<file path="config.mk">
export PLATFORM = asap7
export DESIGN_NAME = fft_frame_arbiter
export DESIGN_NICKNAME = d
export VERILOG_FILES = /design/src/rtl/fft_ctrl_pkg.sv /design/src/rtl/fft_frame_arbiter_rr_pick2.sv /design/src/rtl/fft_frame_arbiter.sv
export SDC_FILE = /design/constraint.sdc
export NUM_CORES = 1
export LEC_CHECK = 0
export ABC_AREA = 1
export BUFFER_PORTS_ARGS = -buffer_cell BUFx4_ASAP7_75t_R
export CORE_ASPECT_RATIO = 0.8
export CORE_UTILIZATION = 40
export CORNER = TC
export CTS_CLUSTER_SIZE = 30
export DETAILED_ROUTE_END_ITERATION = 10
export GPL_ROUTABILITY_DRIVEN = 0
export PLACE_DENSITY_LB_ADDON = 0.15
export REMOVE_ABC_BUFFERS = 1
export SLEW_MARGIN = 30
export SYNTH_ARGS = -nofsm -noshare
export SYNTH_HDL_FRONTEND = slang
export SYNTH_HIERARCHICAL = 1
export SYNTH_MINIMUM_KEEP_SIZE = 0
export SYNTH_SLANG_ARGS = --single-unit
export TNS_END_PERCENT = 1
</file>
<file path="constraint.sdc">
# times in ps, capacitances in fF
create_clock -name i_clk -period 300 [get_ports i_clk]
set_input_delay 45 -clock i_clk [delete_from_list [all_inputs] [get_ports i_clk]]
set_output_delay 45 -clock i_clk [all_outputs]
set_load 2 [all_outputs]
</file>
<file path="src/rtl/fft_ctrl_pkg.sv">
// Shared control definitions for the FFT input arbiter: arbiter state
// encoding, default frame geometry and the channel identifier type.
package fft_ctrl_pkg;

    localparam int unsigned FFT_FRAME_LEN = 128;
    localparam int unsigned FFT_NUM_WIN   = 4;

    typedef enum logic [1:0] {
        ARB_IDLE   = 2'd0,
        ARB_STREAM = 2'd1,
        ARB_DRAIN  = 2'd2
    } arb_state_e;

    typedef logic chan_id_t;

    localparam chan_id_t CH0 = 1'b0;
    localparam chan_id_t CH1 = 1'b1;

    // One-hot grant vector {ch1,ch0} for a channel id.
    function automatic logic [1:0] chan_onehot(input chan_id_t c);
        return (c == CH1) ? 2'b10 : 2'b01;
    endfunction

endpackage

</file>
<file path="src/rtl/fft_frame_arbiter_rr_pick2.sv">
// rr_pick2: combinational two-requester round-robin picker.
//   req_i[1:0] : request vector {ch1,ch0}
//   ptr_i      : preferred channel when both request
//   gnt_o[1:0] : one-hot grant, zero when nothing requests
module rr_pick2
    import fft_ctrl_pkg::*;
(
    input  logic [1:0] req_i,
    input  chan_id_t   ptr_i,
    output logic [1:0] gnt_o
);

    // A lone request wins outright; a tie goes to the pointer.
    always_comb begin
        gnt_o = req_i;
        if (req_i == 2'b11) begin
            gnt_o = chan_onehot(ptr_i);
        end
    end

endmodule

</file>
<file path="src/rtl/fft_frame_arbiter.sv">
// fft_frame_arbiter: shares one FFT + window-averaging path between two
// sample streams. A grant covers a whole averaging group (NUM_WIN frames
// of FRAME_LEN samples); the next grant waits until the averaged result of
// that group (FRAME_LEN beats) has drained. The drained result is tagged
// with its source channel.
//
// Ports:
//   i_clk, i_rst_n                 clock, async active-low reset
//   i_chN_data/_valid, o_chN_ready requester streams (ch0, ch1)
//   o_fft_data/_valid, i_fft_ready muxed stream to the FFT core (combinational)
//   i_res_valid, i_res_ready       snooped handshake of the averaged result
//   o_res_chan                     channel owning the result being drained
//   o_grant                        one-hot active grant {ch1,ch0}
//   o_busy                         arbiter not idle
//
// Build option FFT_ARB_STATS_EN adds o_ch0_groups / o_ch1_groups: saturating
// 16-bit counts of completed groups per channel.
module fft_frame_arbiter
    import fft_ctrl_pkg::*;
#(
    parameter int unsigned DATA_W    = 32,
    parameter int unsigned FRAME_LEN = FFT_FRAME_LEN,
    parameter int unsigned NUM_WIN   = FFT_NUM_WIN
) (
    input  logic              i_clk,
    input  logic              i_rst_n,
    input  logic [DATA_W-1:0] i_ch0_data,
    input  logic              i_ch0_data_valid,
    output logic              o_ch0_data_ready,
    input  logic [DATA_W-1:0] i_ch1_data,
    input  logic              i_ch1_data_valid,
    output logic              o_ch1_data_ready,
    output logic [DATA_W-1:0] o_fft_data,
    output logic              o_fft_data_valid,
    input  logic              i_fft_data_ready,
    input  logic              i_res_valid,
    input  logic              i_res_ready,
    output logic              o_res_chan,
    output logic [1:0]        o_grant,
    output logic              o_busy
`ifdef FFT_ARB_STATS_EN
    ,
    output logic [15:0]       o_ch0_groups,
    output logic [15:0]       o_ch1_groups
`endif
);

    localparam int unsigned SAMP_W = $clog2(FRAME_LEN);
    localparam int unsigned WIN_W  = $clog2(NUM_WIN);

    localparam logic [SAMP_W-1:0] SAMP_LAST = SAMP_W'(FRAME_LEN - 1);
    localparam logic [SAMP_W-1:0] SAMP_ONE  = SAMP_W'(1);
    localparam logic [WIN_W-1:0]  WIN_LAST  = WIN_W'(NUM_WIN - 1);
    localparam logic [WIN_W-1:0]  WIN_ONE   = WIN_W'(1);

    arb_state_e        state_q, state_d;
    logic [1:0]        grant_q, grant_d;
    chan_id_t          res_chan_q, res_chan_d;
    chan_id_t          rr_ptr_q, rr_ptr_d;
    logic              busy_q, busy_d;
    logic [SAMP_W-1:0] sample_cnt_q, sample_cnt_d;
    logic [WIN_W-1:0]  win_cnt_q, win_cnt_d;
    logic [SAMP_W-1:0] res_cnt_q, res_cnt_d;

    logic [1:0] pick_gnt;
    logic       in_stream;
    logic       sel_valid;
    logic       accept;
    logic       res_beat;

    rr_pick2 u_pick (
        .req_i (({i_ch1_data_valid, i_ch0_data_valid})),
        .ptr_i (rr_ptr_q),
        .gnt_o (pick_gnt)
    );

    // Zero-latency data path; res_chan_q names the granted channel in STREAM.
    assign in_stream        = (state_q == ARB_STREAM);
    assign sel_valid        = (res_chan_q == CH1) ? i_ch1_data_valid : i_ch0_data_valid;
    assign o_fft_data       = (res_chan_q == CH1) ? i_ch1_data : i_ch0_data;
    assign o_fft_data_valid = in_stream & sel_valid;
    assign o_ch0_data_ready = in_stream & (res_chan_q == CH0) & i_fft_data_ready;
    assign o_ch1_data_ready = in_stream & (res_chan_q == CH1) & i_fft_data_ready;

    assign accept   = o_fft_data_valid & i_fft_data_ready;
    assign res_beat = i_res_valid & i_res_ready;

    // Next-state and counter logic.
    always_comb begin
        state_d      = state_q;
        grant_d      = grant_q;
        res_chan_d   = res_chan_q;
        rr_ptr_d     = rr_ptr_q;
        sample_cnt_d = sample_cnt_q;
        win_cnt_d    = win_cnt_q;
        res_cnt_d    = res_cnt_q;

        unique case (state_q)
            ARB_IDLE: begin
                if (pick_gnt != 2'b00) begin
                    grant_d    = pick_gnt;
                    res_chan_d = chan_id_t'(pick_gnt[1]);
                    state_d    = ARB_STREAM;
                end
            end
            ARB_STREAM: begin
                if (accept) begin
                    sample_cnt_d = sample_cnt_q + SAMP_ONE;
                    if (sample_cnt_q == SAMP_LAST) begin
                        win_cnt_d = win_cnt_q + WIN_ONE;
                        if (win_cnt_q == WIN_LAST) begin
                            state_d      = ARB_DRAIN;
                            grant_d      = 2'b00;
                            sample_cnt_d = '0;
                            win_cnt_d    = '0;
                        end
                    end
                end
            end
            ARB_DRAIN: begin
                // Only beats seen here belong to this group's result.
                if (res_beat) begin
                    res_cnt_d = res_cnt_q + SAMP_ONE;
                    if (res_cnt_q == SAMP_LAST) begin
                        state_d   = ARB_IDLE;
                        rr_ptr_d  = ~res_chan_q;
                        res_cnt_d = '0;
                    end
                end
            end
            default: begin
                state_d = ARB_IDLE;
                grant_d = 2'b00;
            end
        endcase

        busy_d = (state_d != ARB_IDLE);
    end

    // State and counter registers.
    always_ff @(posedge i_clk or negedge i_rst_n) begin
        if (!i_rst_n) begin
            state_q      <= ARB_IDLE;
            grant_q      <= 2'b00;
            res_chan_q   <= CH0;
            rr_ptr_q     <= CH0;
            busy_q       <= 1'b0;
            sample_cnt_q <= '0;
            win_cnt_q    <= '0;
            res_cnt_q    <= '0;
        end else begin
            state_q      <= state_d;
            grant_q      <= grant_d;
            res_chan_q   <= res_chan_d;
            rr_ptr_q     <= rr_ptr_d;
            busy_q       <= busy_d;
            sample_cnt_q <= sample_cnt_d;
            win_cnt_q    <= win_cnt_d;
            res_cnt_q    <= res_cnt_d;
        end
    end

    assign o_grant    = grant_q;
    assign o_busy     = busy_q;
    assign o_res_chan = res_chan_q;

`ifdef FFT_ARB_STATS_EN
    localparam int unsigned    STAT_W   = 16;
    localparam logic [STAT_W-1:0] STAT_MAX = {STAT_W{1'b1}};
    localparam logic [STAT_W-1:0] STAT_ONE = STAT_W'(1);

    logic [STAT_W-1:0] ch0_groups_q, ch0_groups_d;
    logic [STAT_W-1:0] ch1_groups_q, ch1_groups_d;

    // Saturating per-channel group counts, bumped on STREAM -> DRAIN.
    always_comb begin
        ch0_groups_d = ch0_groups_q;
        ch1_groups_d = ch1_groups_q;
        if ((state_q == ARB_STREAM) && (state_d == ARB_DRAIN)) begin
            if (res_chan_q == CH0) begin
                if (ch0_groups_q != STAT_MAX) ch0_groups_d = ch0_groups_q + STAT_ONE;
            end else begin
                if (ch1_groups_q != STAT_MAX) ch1_groups_d = ch1_groups_q + STAT_ONE;
            end
        end
    end

    always_ff @(posedge i_clk or negedge i_rst_n) begin
        if (!i_rst_n) begin
            ch0_groups_q <= '0;
            ch1_groups_q <= '0;
        end else begin
            ch0_groups_q <= ch0_groups_d;
            ch1_groups_q <= ch1_groups_d;
        end
    end

    assign o_ch0_groups = ch0_groups_q;
    assign o_ch1_groups = ch1_groups_q;
`endif

endmodule
</file>
[After elaboration in Yosys (flattened, before gate mapping)]
Index checks and enable logic that the tools add are counted.
Operators by class
  add/sub/neg operators: 3
  equality and inequality tests: 10
  muxes and demuxes: 20
  bitwise logic cells: 9
  reductions and logical operators: 9
Operators with widths (number)
  32-bit two-way mux: 1
  2-bit two-way mux: 13
  7-bit two-way mux: 3
  7-bit by 1-bit adder with 7-bit output (second input constant): 2
  7-bit equality test (second input constant): 2
  2-bit case mux with 3 select lines: 2
  1-bit AND: 7
  2-bit equality test (second input constant): 3
  2-bit by 1-bit != test with 1-bit output (second input constant): 3
  2-bit AND reduction: 3
  3-bit AND reduction: 2
  5-bit AND reduction: 1
  2-bit nonzero test: 2
  2-bit by 1-bit adder with 2-bit output (second input constant): 1
  2-bit by 1-bit equality test with 1-bit output (second input constant): 1
  2-bit zero test: 1
  2-bit != test (second input constant): 1
  1-bit inverter: 2
  1-bit two-way mux: 1
Storage, ports and cells
  register bits after elaboration: 23
  input port bits: 71
  output and inout bits: 39

[Depth between registers and ports, before layout]
Gate-level depths: netlist of run 1.
  depth in word-level cells: 6
  mapped depth: 10
  gate-level depth less buffers: 9

[Modules after synthesis]
The synthesis of run 1 kept the hierarchy.
By module, submodules not included
  fft_frame_arbiter: instances 1, cells each 205, area each 25.019 um2
  rr_pick2: instances 1, cells each 5, area each 0.394 um2

[Worst setup path after synthesis of run 1]
No wires, ideal clock.
  path type: register to register
  start: register state_q[0]
  end: register res_cnt_q[3]
  setup time: 18.9 ps
  arrival time: 216.9 ps
  data required time: 281.1 ps
  slack: 64.2 ps
  cell stages (with the launch flop): 7
  buffers on the path: 1
  cell sequence: DFFASRHQNx1 > INVx2 > NOR2x1 > AND3x1 > BUFx3 > AND4x1 > XOR2x2
On the way
  cells in the longest elaborated chain, start to end: 2
RTL lines
  from (decl): RTL line fft_frame_arbiter.sv:56  | arb_state_e state_q, state_d;
  from (signal assigned): RTL line fft_frame_arbiter.sv:152  | state_q <= state_d;
  2-bit equality test: RTL line fft_frame_arbiter.sv:98  | unique case (state_q)
  2-bit AND reduction (no line)
  to (signal assigned): RTL line fft_frame_arbiter.sv:159  | res_cnt_q <= res_cnt_d;
  to (decl): RTL line fft_frame_arbiter.sv:63  | logic [SAMP_W-1:0] res_cnt_q, res_cnt_d;
Every way passes these cells.
A chain may end at the register's enable or synchronous reset.

[Worst setup path after layout of run 1]
  start: register res_chan_q, in the netlist o_res_chan
  end: output o_fft_data[24]
On the way
  cells in the longest elaborated chain, start to end: 1
RTL lines
  from (decl): RTL line fft_frame_arbiter.sv:58  | chan_id_t res_chan_q, res_chan_d;
  from (signal assigned): RTL line fft_frame_arbiter.sv:154  | res_chan_q <= res_chan_d;
  32-bit two-way mux: RTL line fft_frame_arbiter.sv:80  | assign o_fft_data = (res_chan_q == CH1) ? i_ch1_data : i_ch0_data;
  to (decl): RTL line fft_frame_arbiter.sv:33  | output logic [DATA_W-1:0] o_fft_data,
Every way passes these cells.

==> results of run 1 <==
[state kept, by name, summed over array words and instances (netlist names)]
name / count
win_cnt_q: 2
rr_ptr_q: 1
o_grant: 2
o_res_chan: 1
o_busy: 1
res_cnt_q: 7
sample_cnt_q: 7
state_q: 2
[area by class of cell]
cell class,count,area (um2)
inverters,32,1.56
flip-flops and latches,23,8.72
repair buffers,114,11.6
well taps,52,1.52
tie cells,23,1.01
fillers,382,23.0
clock inverters,1,0.0875
clock buffers,3,0.219
multi-input cells,146,14.4
[worst max-delay path: cells and delay by family, from the launching register on]
kind	cells	cell delay (ps)
buffers and inverters	3	83
AO/OA/AOI/OAI	1	21
AND/OR/NAND/NOR	1	26
flip-flops	1	63
[power by group]
| part | internal, mW | switching (mW) | leakage, nW |
|---|---|---|---|
| logic | 0.232 | 0.179 | 28.9 |
| registers | 0.114 | 0.0211 | 4.13 |
| clock network | 0.0121 | 0.0296 | 0.307 |
| total | 0.358 | 0.230 | 33.3 |
[metal layers]
layer | GRT usage [%] | wire (um) | vias to the layer above | part of all wire (%)
M1 | - | - | 904 | -
M2 | 16.5 | 228 | 1105 | 37
M3 | 14.0 | 276 | 144 | 44
M4 | 2.19 | 35 | 87 | 5.6
M5 | 5.87 | 83 | 0 | 13
M6 | 0 | 0 | 0 | 0
M7 | 0 | 0 | - | 0
[per-stage QoR]
stage	setup slack (ps)	TNS [ps]	total power [mW]	cell area, um2
2_1_floorplan	-54.8	-592	0.384	25.7
3_3_place_gp	45.2	0	0.546	38.6
3_5_place_dp	41.1	0	0.547	38.6
4_1_cts	-4.84	-108	0.588	39.0
5_1_grt	-0.259	-0.259	0.611	39.1
6_report	8.64	0	0.588	39.1
[layout by cell type, fill, tap and decap left out]
| cell type | n |
|---|---|
| AND2x2 | 36 |
| AND3x1 | 8 |
| AND4x1 | 2 |
| AO21x1 | 38 |
| AOI21x1 | 9 |
| BUFx2 | 4 |
| BUFx3 | 2 |
| BUFx4 | 109 |
| BUFx4f | 2 |
| DFFASRHQNx1 | 23 |
| INVx1 | 26 |
| INVx2 | 4 |
| INVx4 | 2 |
| INVx5 | 1 |
| NAND2x1 | 10 |
| NAND2x2 | 3 |
| NAND3x1 | 2 |
| NOR2x1 | 12 |
| NOR3x1 | 1 |
| OA21x2 | 1 |
| OAI21x1 | 7 |
| OR2x2 | 3 |
| OR3x1 | 3 |
| OR4x1 | 1 |
| TIEHIx1 | 23 |
| XOR2x2 | 10 |
[synth_stat cells]
| master | count |
|---|---|
| INVx1 | 26 |
| OR4x1 | 1 |
| BUFx3 | 1 |
| AND3x1 | 8 |
| AND4x1 | 2 |
| BUFx2 | 6 |
| NAND3x1 | 2 |
| TIEHIx1 | 1 |
| INVx4 | 1 |
| NAND2x2 | 3 |
| OAI21x1 | 7 |
| OR2x2 | 3 |
| XOR2x2 | 10 |
| NOR2x1 | 12 |
| AO21x1 | 38 |
| DFFASRHQNx1 | 23 |
| INVx2 | 4 |
| NOR3x1 | 1 |
| NAND2x1 | 10 |
| BUFx6f | 1 |
| AND2x2 | 36 |
| OA21x2 | 1 |
| OR3x1 | 3 |
| INVx5 | 1 |
| AOI21x1 | 9 |
[path summary, 6_finish.rpt]
kind                                        from  slack [ps]              end  cells past startpoint
worst max-delay path                  o_res_chan           9   o_fft_data[24]                      5
worst min-delay path                     i_rst_n           9  sample_cnt_q[6]                      2
worst max register to register        state_q[0]          40     res_cnt_q[3]                      5
worst min register to register        o_grant[0]          54       o_grant[0]                      1
max in group asynchronous                i_rst_n         267     res_cnt_q[6]                      2
min in group i_clk              i_fft_data_ready          32  sample_cnt_q[6]                      4
[logic make-up after synthesis]
family                    share of synthesized area, %
AOI/OAI and AO/OA                                 20.8
other                                            0.172
buffers and inverters                             8.78
and+or+nand+nor                                   29.6
xor gates and xnor gates                          6.31
DFF                                               34.3
[timing repair]
item                                    4_1_cts  5_1_grt
endpoints found under the hold margin        23        0
setup buffers                                 1        1
resized for setup                             0        2
endpoints found under the setup margin       34       33
hold buffers                                  1        0
pin swaps                                     0        0
==> impl_metrics.csv, run 1 <==
group,metric,value,unit
yosys,ys_seq_area_share,34.3,%
timing,hold_viol_final,0,
place,dp.cells,388,
place,io_buffers,109,
floorplan,start_util,40.9,%
setup_path,cpPeakStageDelay,63,ps
floorplan,die_w,10.9,um
cells_and_area,final_cell_count_no_fill,394,
setup_path,worst_path_max_delay_cell,"DFFASRHQNx1",
drt,via_per_inst,5.69,
timing,period_needed,291,ps
clock_tree,root_buffer,"BUFx2",
global_route,grt_pass1_wl,1.01,mm
yosys,synth_top_cell_area_share,34.3,%
floorplan,die_area,99.6,um2
setup_path,crit_type,"reg2out",
power_and_ir_drop,ir_drop,3.09,mV
power_and_ir_drop,power_per_cell_area,15000,nW/um2
setup_path,cp-start-kind,"register",
clock_tree,numClockSinks,23,
floorplan,core,62.2,um2
timing,worst_hold_slack,9.06,ps
timing,tightest_slew,70.0,ps
clock_tree,cts_made_buffers,3,
yosys,synth_largest_area_cell,"DFFASRHQNx1",
drt,vias,2240,
setup_path,crit_path_max_fanout,17,
global_route,grt.overflow.total,0,
drt,wirelength,623,um
cells_and_area,areaGrowthSynthToFinish,54.0,%
clock_tree,clkTransAtPathRegs,42,ps
yosys,post_synth.cell_area_avg,0.121,um2
yosys,ys_types,25,
place,dp_hpwl,538,um
yosys,ys_top_cells_by_area,"DFFASRHQNx1, AO21x1, AND2x2",
setup_path,arrival,246,ps
job,cap_violations,0,
floorplan,fp-row-count,26,
global_route,grt_max_degree,37,
yosys,netlist_area,25.4,um2
status,status,"finished, final reports clean",
cells_and_area,nets,414,
global_route,grt_pass1_vias,2158,
setup_path,cp_cell_sequence,"BUFx3 -> BUFx4f -> AND2x2 -> AO21x1 -> BUFx4",
floorplan,die_h,9.13,um
drt,drtAntennaViolNets,0,
timing,fmax,3430,MHz
timing,setup_viol,0,
clock_tree,cts.htree.levels,1,
power_and_ir_drop,leakagePower,33.3,nW
cells_and_area,post-route-util,62.9,%
clock_tree,clock_path_buffers,2,
timing,timing.final.max_slew_violations,0,
clock_tree,cts_tree,"done",
global_route,grtUsageTotal,7.79,%
timing,slew_headroom,78.1,%
drt,drc,0,
drt,dr.pass1.iters,2,
floorplan,num_io_pins,110,
drt,wl_per_cell,1.58,um
timing,skew,4.55,ps
clock_tree,clk_latency,50,ps
timing,final.period_utilization,97.1,%
setup_path,critPathCaptureType,"output port",
worst_hold_path,min_path_type,"in2async",
cells_and_area,antenna_cells,0,
yosys,synthCells,210,
yosys,synth-seq-cells,23,
setup_path,cp.required,255,ps
yosys,ys_warn_count,33,
drt,drtIter0Drc,61,
cells_and_area,drive_above_1_share,51.8,%
(Power assumes the default switching activity.)
==> run 2: changes to the inputs <==
--- a/config.mk
+++ b/config.mk
@@ -6,7 +6,7 @@
 export NUM_CORES = 1
 export LEC_CHECK = 0
 export ABC_AREA = 1
-export BUFFER_PORTS_ARGS = -buffer_cell BUFx4_ASAP7_75t_R
+export BUFFER_PORTS_ARGS = -buffer_cell BUFx2_ASAP7_75t_R
 export CORE_ASPECT_RATIO = 0.8
 export CORE_UTILIZATION = 40
 export CORNER = TC
==> impl_metrics.csv, run 2 (synthesized netlist as in run 1, its figures left out) <==
group,metric,value,unit
setup_path,reg2reg_to,"res_cnt_q[3]",
cells_and_area,seqCellArea,8.72,um2
timing,skew,5.36,ps
cells_and_area,antenna_cells,0,
power_and_ir_drop,p_sw,0.224,mW
clock_tree,clk_latency,49,ps
cells_and_area,final_cell_mix,"BUFx2, AO21x1, AND2x2",
place,io_buffers,109,
drt,wl_per_cell,1.49,um
cells_and_area,multiInputGateArea,14.4,um2
power_and_ir_drop,switching_share,41.8,%
cells_and_area,drive_above_1_share,51.5,%
global_route,grtUsageTotal,7.11,%
floorplan,die_w,10.9,um
setup_path,cp-start-kind,"register",
cells_and_area,areaGrowthSynthToFinish,41.1,%
timing,fmax,3440,MHz
cells_and_area,fillCellCount,411,
power_and_ir_drop,seqPwrFrac,25.5,%
setup_path,critPathCaptureType,"output port",
timing,hold_viol_final,0,
clock_tree,clkTransAtPathRegs,39,ps
clock_tree,numClockSinks,23,
timing,fin_tns_setup,0,ps
power_and_ir_drop,ir_drop,3.06,mV
drt,drtAntennaViolNets,0,
drt,dr.pass1.iters,2,
power_and_ir_drop,clockPowerShare,7.5,%
worst_hold_path,min_path_type,"in2async",
global_route,grt_pass1_vias,2046,
setup_path,rr_startpoint,"state_q[0]",
drt,vias,2158,
place,post_dp_cell_area,35.3,um2
cells_and_area,fin_area,35.9,um2
clock_tree,hold_buffers,0,
clock_tree,root_buffer,"BUFx2",
timing,period_needed,290,ps
setup_path,crit_path_max_fanout,34,
power_and_ir_drop,leakagePower,27.6,nW
power_and_ir_drop,p_int,0.313,mW
cells_and_area,post-route-util,57.7,%
clock_tree,cts_tree,"done",
job,cap_violations,0,
setup_path,r2r_cells,5,
setup_path,cp.required,255,ps
setup_path,crit_type,"reg2out",
timing,tightest_slew,99.0,ps
drt,drc,0,
place,place_ws,43.6,ps
power_and_ir_drop,power_per_cell_area,15000,nW/um2
setup_path,arrival,245,ps
floorplan,core,62.2,um2
timing,rsz0062_at_grt,"no",
timing,timing.final.max_slew_violations,0,
place,dp_hpwl,505,um
clock_tree,clock_path_buffers,2,
floorplan,die_h,9.13,um
floorplan,start_util,40.9,%
status,status,"finished, final reports clean",
clock_tree,cts.htree.levels,1,
global_route,grt.overflow.total,0,
drt,drtIter0Drc,34,
timing,fin_ws,9.71,ps
cells_and_area,top_regs,"res_cnt_q x7, sample_cnt_q x7",
floorplan,num_io_pins,110,
cells_and_area,nets,412,
power_and_ir_drop,pwr-share-comb,67.0,%
floorplan,fp-row-count,26,
timing,final.period_utilization,96.8,%
timing,slew_headroom,69.0,%
global_route,grt_max_degree,36,
timing,setup_viol,0,
drt,wirelength,586,um
clock_tree,cts_made_buffers,3,
global_route,grt_pass1_wl,931,um
cells_and_area,final_common_cell,"BUFx2",
setup_path,reg2reg_slack,42,ps
floorplan,die_area,99.6,um2
drt,via_per_inst,5.51,
## run 2: cell count changes in the layout (fill, tap and decap cells not counted), sizes merged
cell / change
BUF: -1
INV: -1
## run 2: critical path, stage by stage, from the launching register on
cell and delay (ps):
DFFASRHQNx1 73, BUFx4f 38, AND2x2 34, AO21x1 22
BUFx2 22
## run 2: worst max path at each step
stage | from | end | depth (start not counted)
6_report | o_res_chan | o_fft_data[21] | 4
5_1_grt | o_res_chan | o_fft_data[21] | 4
4_1_cts | o_res_chan | o_ch1_data_ready | 5
3_5_place_dp | state_q[0] | res_cnt_q[3] | 5
3_3_place_gp | state_q[0] | res_cnt_q[3] | 5
2_1_floorplan | o_res_chan | o_busy | 8
## run 2: area by class of cell
cell class,count,area share (%)
flip-flops and latches,23,24.3
clock buffers,4,0.813
well taps,52,4.23
repair buffers,112,23.3
inverters,32,4.35
tie cells,23,2.80
multi-input cells,146,40.2
## run 2: layer usage
layer  global-route usage (%)  share of wire (%)  vias up  wire [um]
M1                          -                  -      900          -
M2                       15.2                 38     1039        220
M3                       12.9                 45      130        262
M4                       2.27                6.1       89         36
M5                       4.70                 11        0         67
M6                          0                  0        0          0
M7                          0                  0        -          0
## run 2: power by group through the flow
stage          combinational [mW]  sequential [mW]  clock (mW)
2_1_floorplan               0.233            0.152           0
6_report                    0.360            0.137      0.0402
5_1_grt                     0.377            0.139      0.0433
4_1_cts                     0.362            0.137      0.0416
3_5_place_dp                0.353            0.142           0
3_3_place_gp                0.352            0.142           0
## run 2: stage by stage
step           instances  total power [mW]  hold WS [ps]
2_1_floorplan        224             0.384          23.8
3_3_place_gp         387             0.494          57.0
3_5_place_dp         387             0.495          57.1
4_1_cts              392             0.540          3.15
5_1_grt              392             0.559          3.18
6_report             392             0.537          1.48
## run 2: timing repair
item,4_1_cts,5_1_grt
gates cloned,0,0
resized for setup,1,2
setup buffers,1,0
endpoints found under the setup margin,33,28
==> run 3: changes to the inputs <==
--- a/config.mk
+++ b/config.mk
@@ -18,7 +18,5 @@
 export SLEW_MARGIN = 30
 export SYNTH_ARGS = -nofsm -noshare
 export SYNTH_HDL_FRONTEND = slang
-export SYNTH_HIERARCHICAL = 1
-export SYNTH_MINIMUM_KEEP_SIZE = 0
 export SYNTH_SLANG_ARGS = --single-unit
 export TNS_END_PERCENT = 1
==> impl_metrics.csv, run 3 <==
group,metric,value,unit
status,status,"finished, final reports clean",
global_route,grt_max_degree,36,
power_and_ir_drop,finalPower,0.543,mW
cells_and_area,final_common_cell,"BUFx2",
timing,timing.final.max_slew_violations,0,
place,place_ws,15.3,ps
yosys,synth-seq-cells,23,
clock_tree,cts.htree.levels,1,
floorplan,die_area,97.5,um2
timing,fin_ws,14.8,ps
yosys,netlist_area,24.8,um2
yosys,ys_warn_count,1,
drt,via_per_inst,5.62,
global_route,grtUsageTotal,7.51,%
cells_and_area,final_cell_count_no_fill,376,
yosys,yosysMostFrequentCell,"AO21x1",
worst_hold_path,min_path_type,"in2async",
setup_path,cp.required,255,ps
global_route,grt_pass1_vias,2156,
setup_path,crit_type,"reg2out",
clock_tree,cts_resized,0,
drt,drtIter0Drc,25,
cells_and_area,final_cell_mix,"BUFx2, AO21x1, AND2x2",
clock_tree,hold_buffers,0,
cells_and_area,antenna_cells,0,
global_route,grt.overflow.total,0,
floorplan,die_h,9.04,um
yosys,post_synth.cell_area_avg,0.126,um2
job,cap_violations,0,
floorplan,start_util,41.9,%
timing,final.period_utilization,95.1,%
yosys,synth_flop_cell,"DFFASRHQNx1",
yosys,ys_seq_area_share,35.2,%
power_and_ir_drop,leakagePower,27.3,nW
drt,wl_per_cell,1.55,um
place,dp.cells,371,
yosys,synthTopCellsByCount,"AO21x1, AND2x2, DFFASRHQNx1",
drt,vias,2113,
floorplan,die_w,10.8,um
setup_path,arrival,240,ps
timing,fin_tns_setup,0,ps
yosys,synth_top_cell_area_share,35.2,%
cells_and_area,drive_above_1_share,52.8,%
cells_and_area,nets,398,
setup_path,cp-start-kind,"register",
cells_and_area,areaGrowthSynthToFinish,40.2,%
yosys,synthCells,196,
cells_and_area,seqCellArea,8.72,um2
floorplan,core,59.0,um2
drt,dr.pass1.iters,3,
setup_path,crit_path_max_fanout,31,
clock_tree,clkTransAtPathRegs,38,ps
clock_tree,cts_tree,"done",
timing,setup_viol,0,
timing,skew,4.64,ps
yosys,ys_types,24,
timing,slew_headroom,68.3,%
clock_tree,clk_latency,48,ps
yosys,ys_top_cells_by_area,"DFFASRHQNx1, AO21x1, AND2x2",
power_and_ir_drop,ir_drop,3.84,mV
yosys,synth_largest_area_cell,"DFFASRHQNx1",
clock_tree,postCtsSetupRepairBufs,1,
cells_and_area,top_regs,"res_cnt_q x7, sample_cnt_q x7",
drt,drc,0,
timing,rsz0062_at_grt,"no",
drt,drtAntennaViolNets,0,
clock_tree,root_buffer,"BUFx2",
drt,wirelength,582,um
cells_and_area,multiInputGateArea,14.0,um2
clock_tree,clock_path_buffers,2,
timing,period_needed,285,ps
yosys,async_reset_ff_share,100,%
power_and_ir_drop,power_per_cell_area,15700,nW/um2
place,io_buffers,109,
timing,fmax,3510,MHz
timing,hold_viol_final,0,
clock_tree,cts_made_buffers,3,
global_route,grt_pass1_wl,918,um
timing,tightest_slew,101,ps
clock_tree,numClockSinks,23,
timing,worst_hold_slack,2.21,ps
setup_path,critPathCaptureType,"output port",
floorplan,num_io_pins,110,
cells_and_area,fillCellCount,371,
floorplan,fp-row-count,25,
place,dp_hpwl,507,um
==> run 3: worst max-delay path, cell delays in order (launching register included) <==
cell and delay (ps):
DFFASRHQNx1 68, BUFx3 43, AND2x2 33, AO21x1 23
BUFx2 22
==> run 3: final timing paths <==
path	startpoint	end	slack [ps]	cells past startpoint
max	o_res_chan	o_fft_data[22]	15	4
min	i_rst_n	sample_cnt_q[1]	2	1
max reg2reg	o_res_chan	sample_cnt_q[4]	26	7
min reg2reg	o_grant[0]	o_grant[0]	54	1
max in group asynchronous	i_rst_n	state_q[1]	269	1
min in group i_clk	i_ch0_data_valid	o_grant[0]	28	4
==> run 3: through the flow <==
stage,instance area (um2),util [%]
global placement,34.3,58.1
floorplan,24.8,-
CTS,34.7,58.8
detailed placement,34.3,58.1
global route,34.7,58.8
finish,34.7,58.8
==> run 3: metal layers <==
| layer | vias to the layer above | wire length [um] | GRT usage (%) |
|---|---|---|---|
| M7 | - | 0 | 0 |
| M6 | 2 | 0 | 0 |
| M5 | 2 | 90 | 6.78 |
| M4 | 100 | 54 | 3.46 |
| M3 | 147 | 255 | 13.4 |
| M2 | 1001 | 182 | 13.8 |
| M1 | 861 | - | - |
==> run 3: cell type report <==
type	instances	area share, %
clock buffers	4	0.840
inverters	21	2.98
multi-input cells	143	40.3
flip-flops and latches	23	25.1
well taps	50	4.20
tie cells	23	2.90
repair buffers	112	23.6
==> run 3: kinds of logic (layout without fill, tap and decap cells) <==
group	Yosys count	after routing	synth area share, %
other cells	1	23	0.177
buf+inv	29	137	8.07
compound gates	57	57	22.2
flops	23	23	35.2
simple gates	77	77	28.4
xor+xnor	9	9	5.89
==> run 3: power by group <==
part | switching [mW] | leakage, nW | internal [mW]
Combinational | 0.178 | 22.7 | 0.186
Clock | 0.0262 | 0.273 | 0.0136
Sequential | 0.0220 | 4.36 | 0.117
Total | 0.226 | 27.3 | 0.317
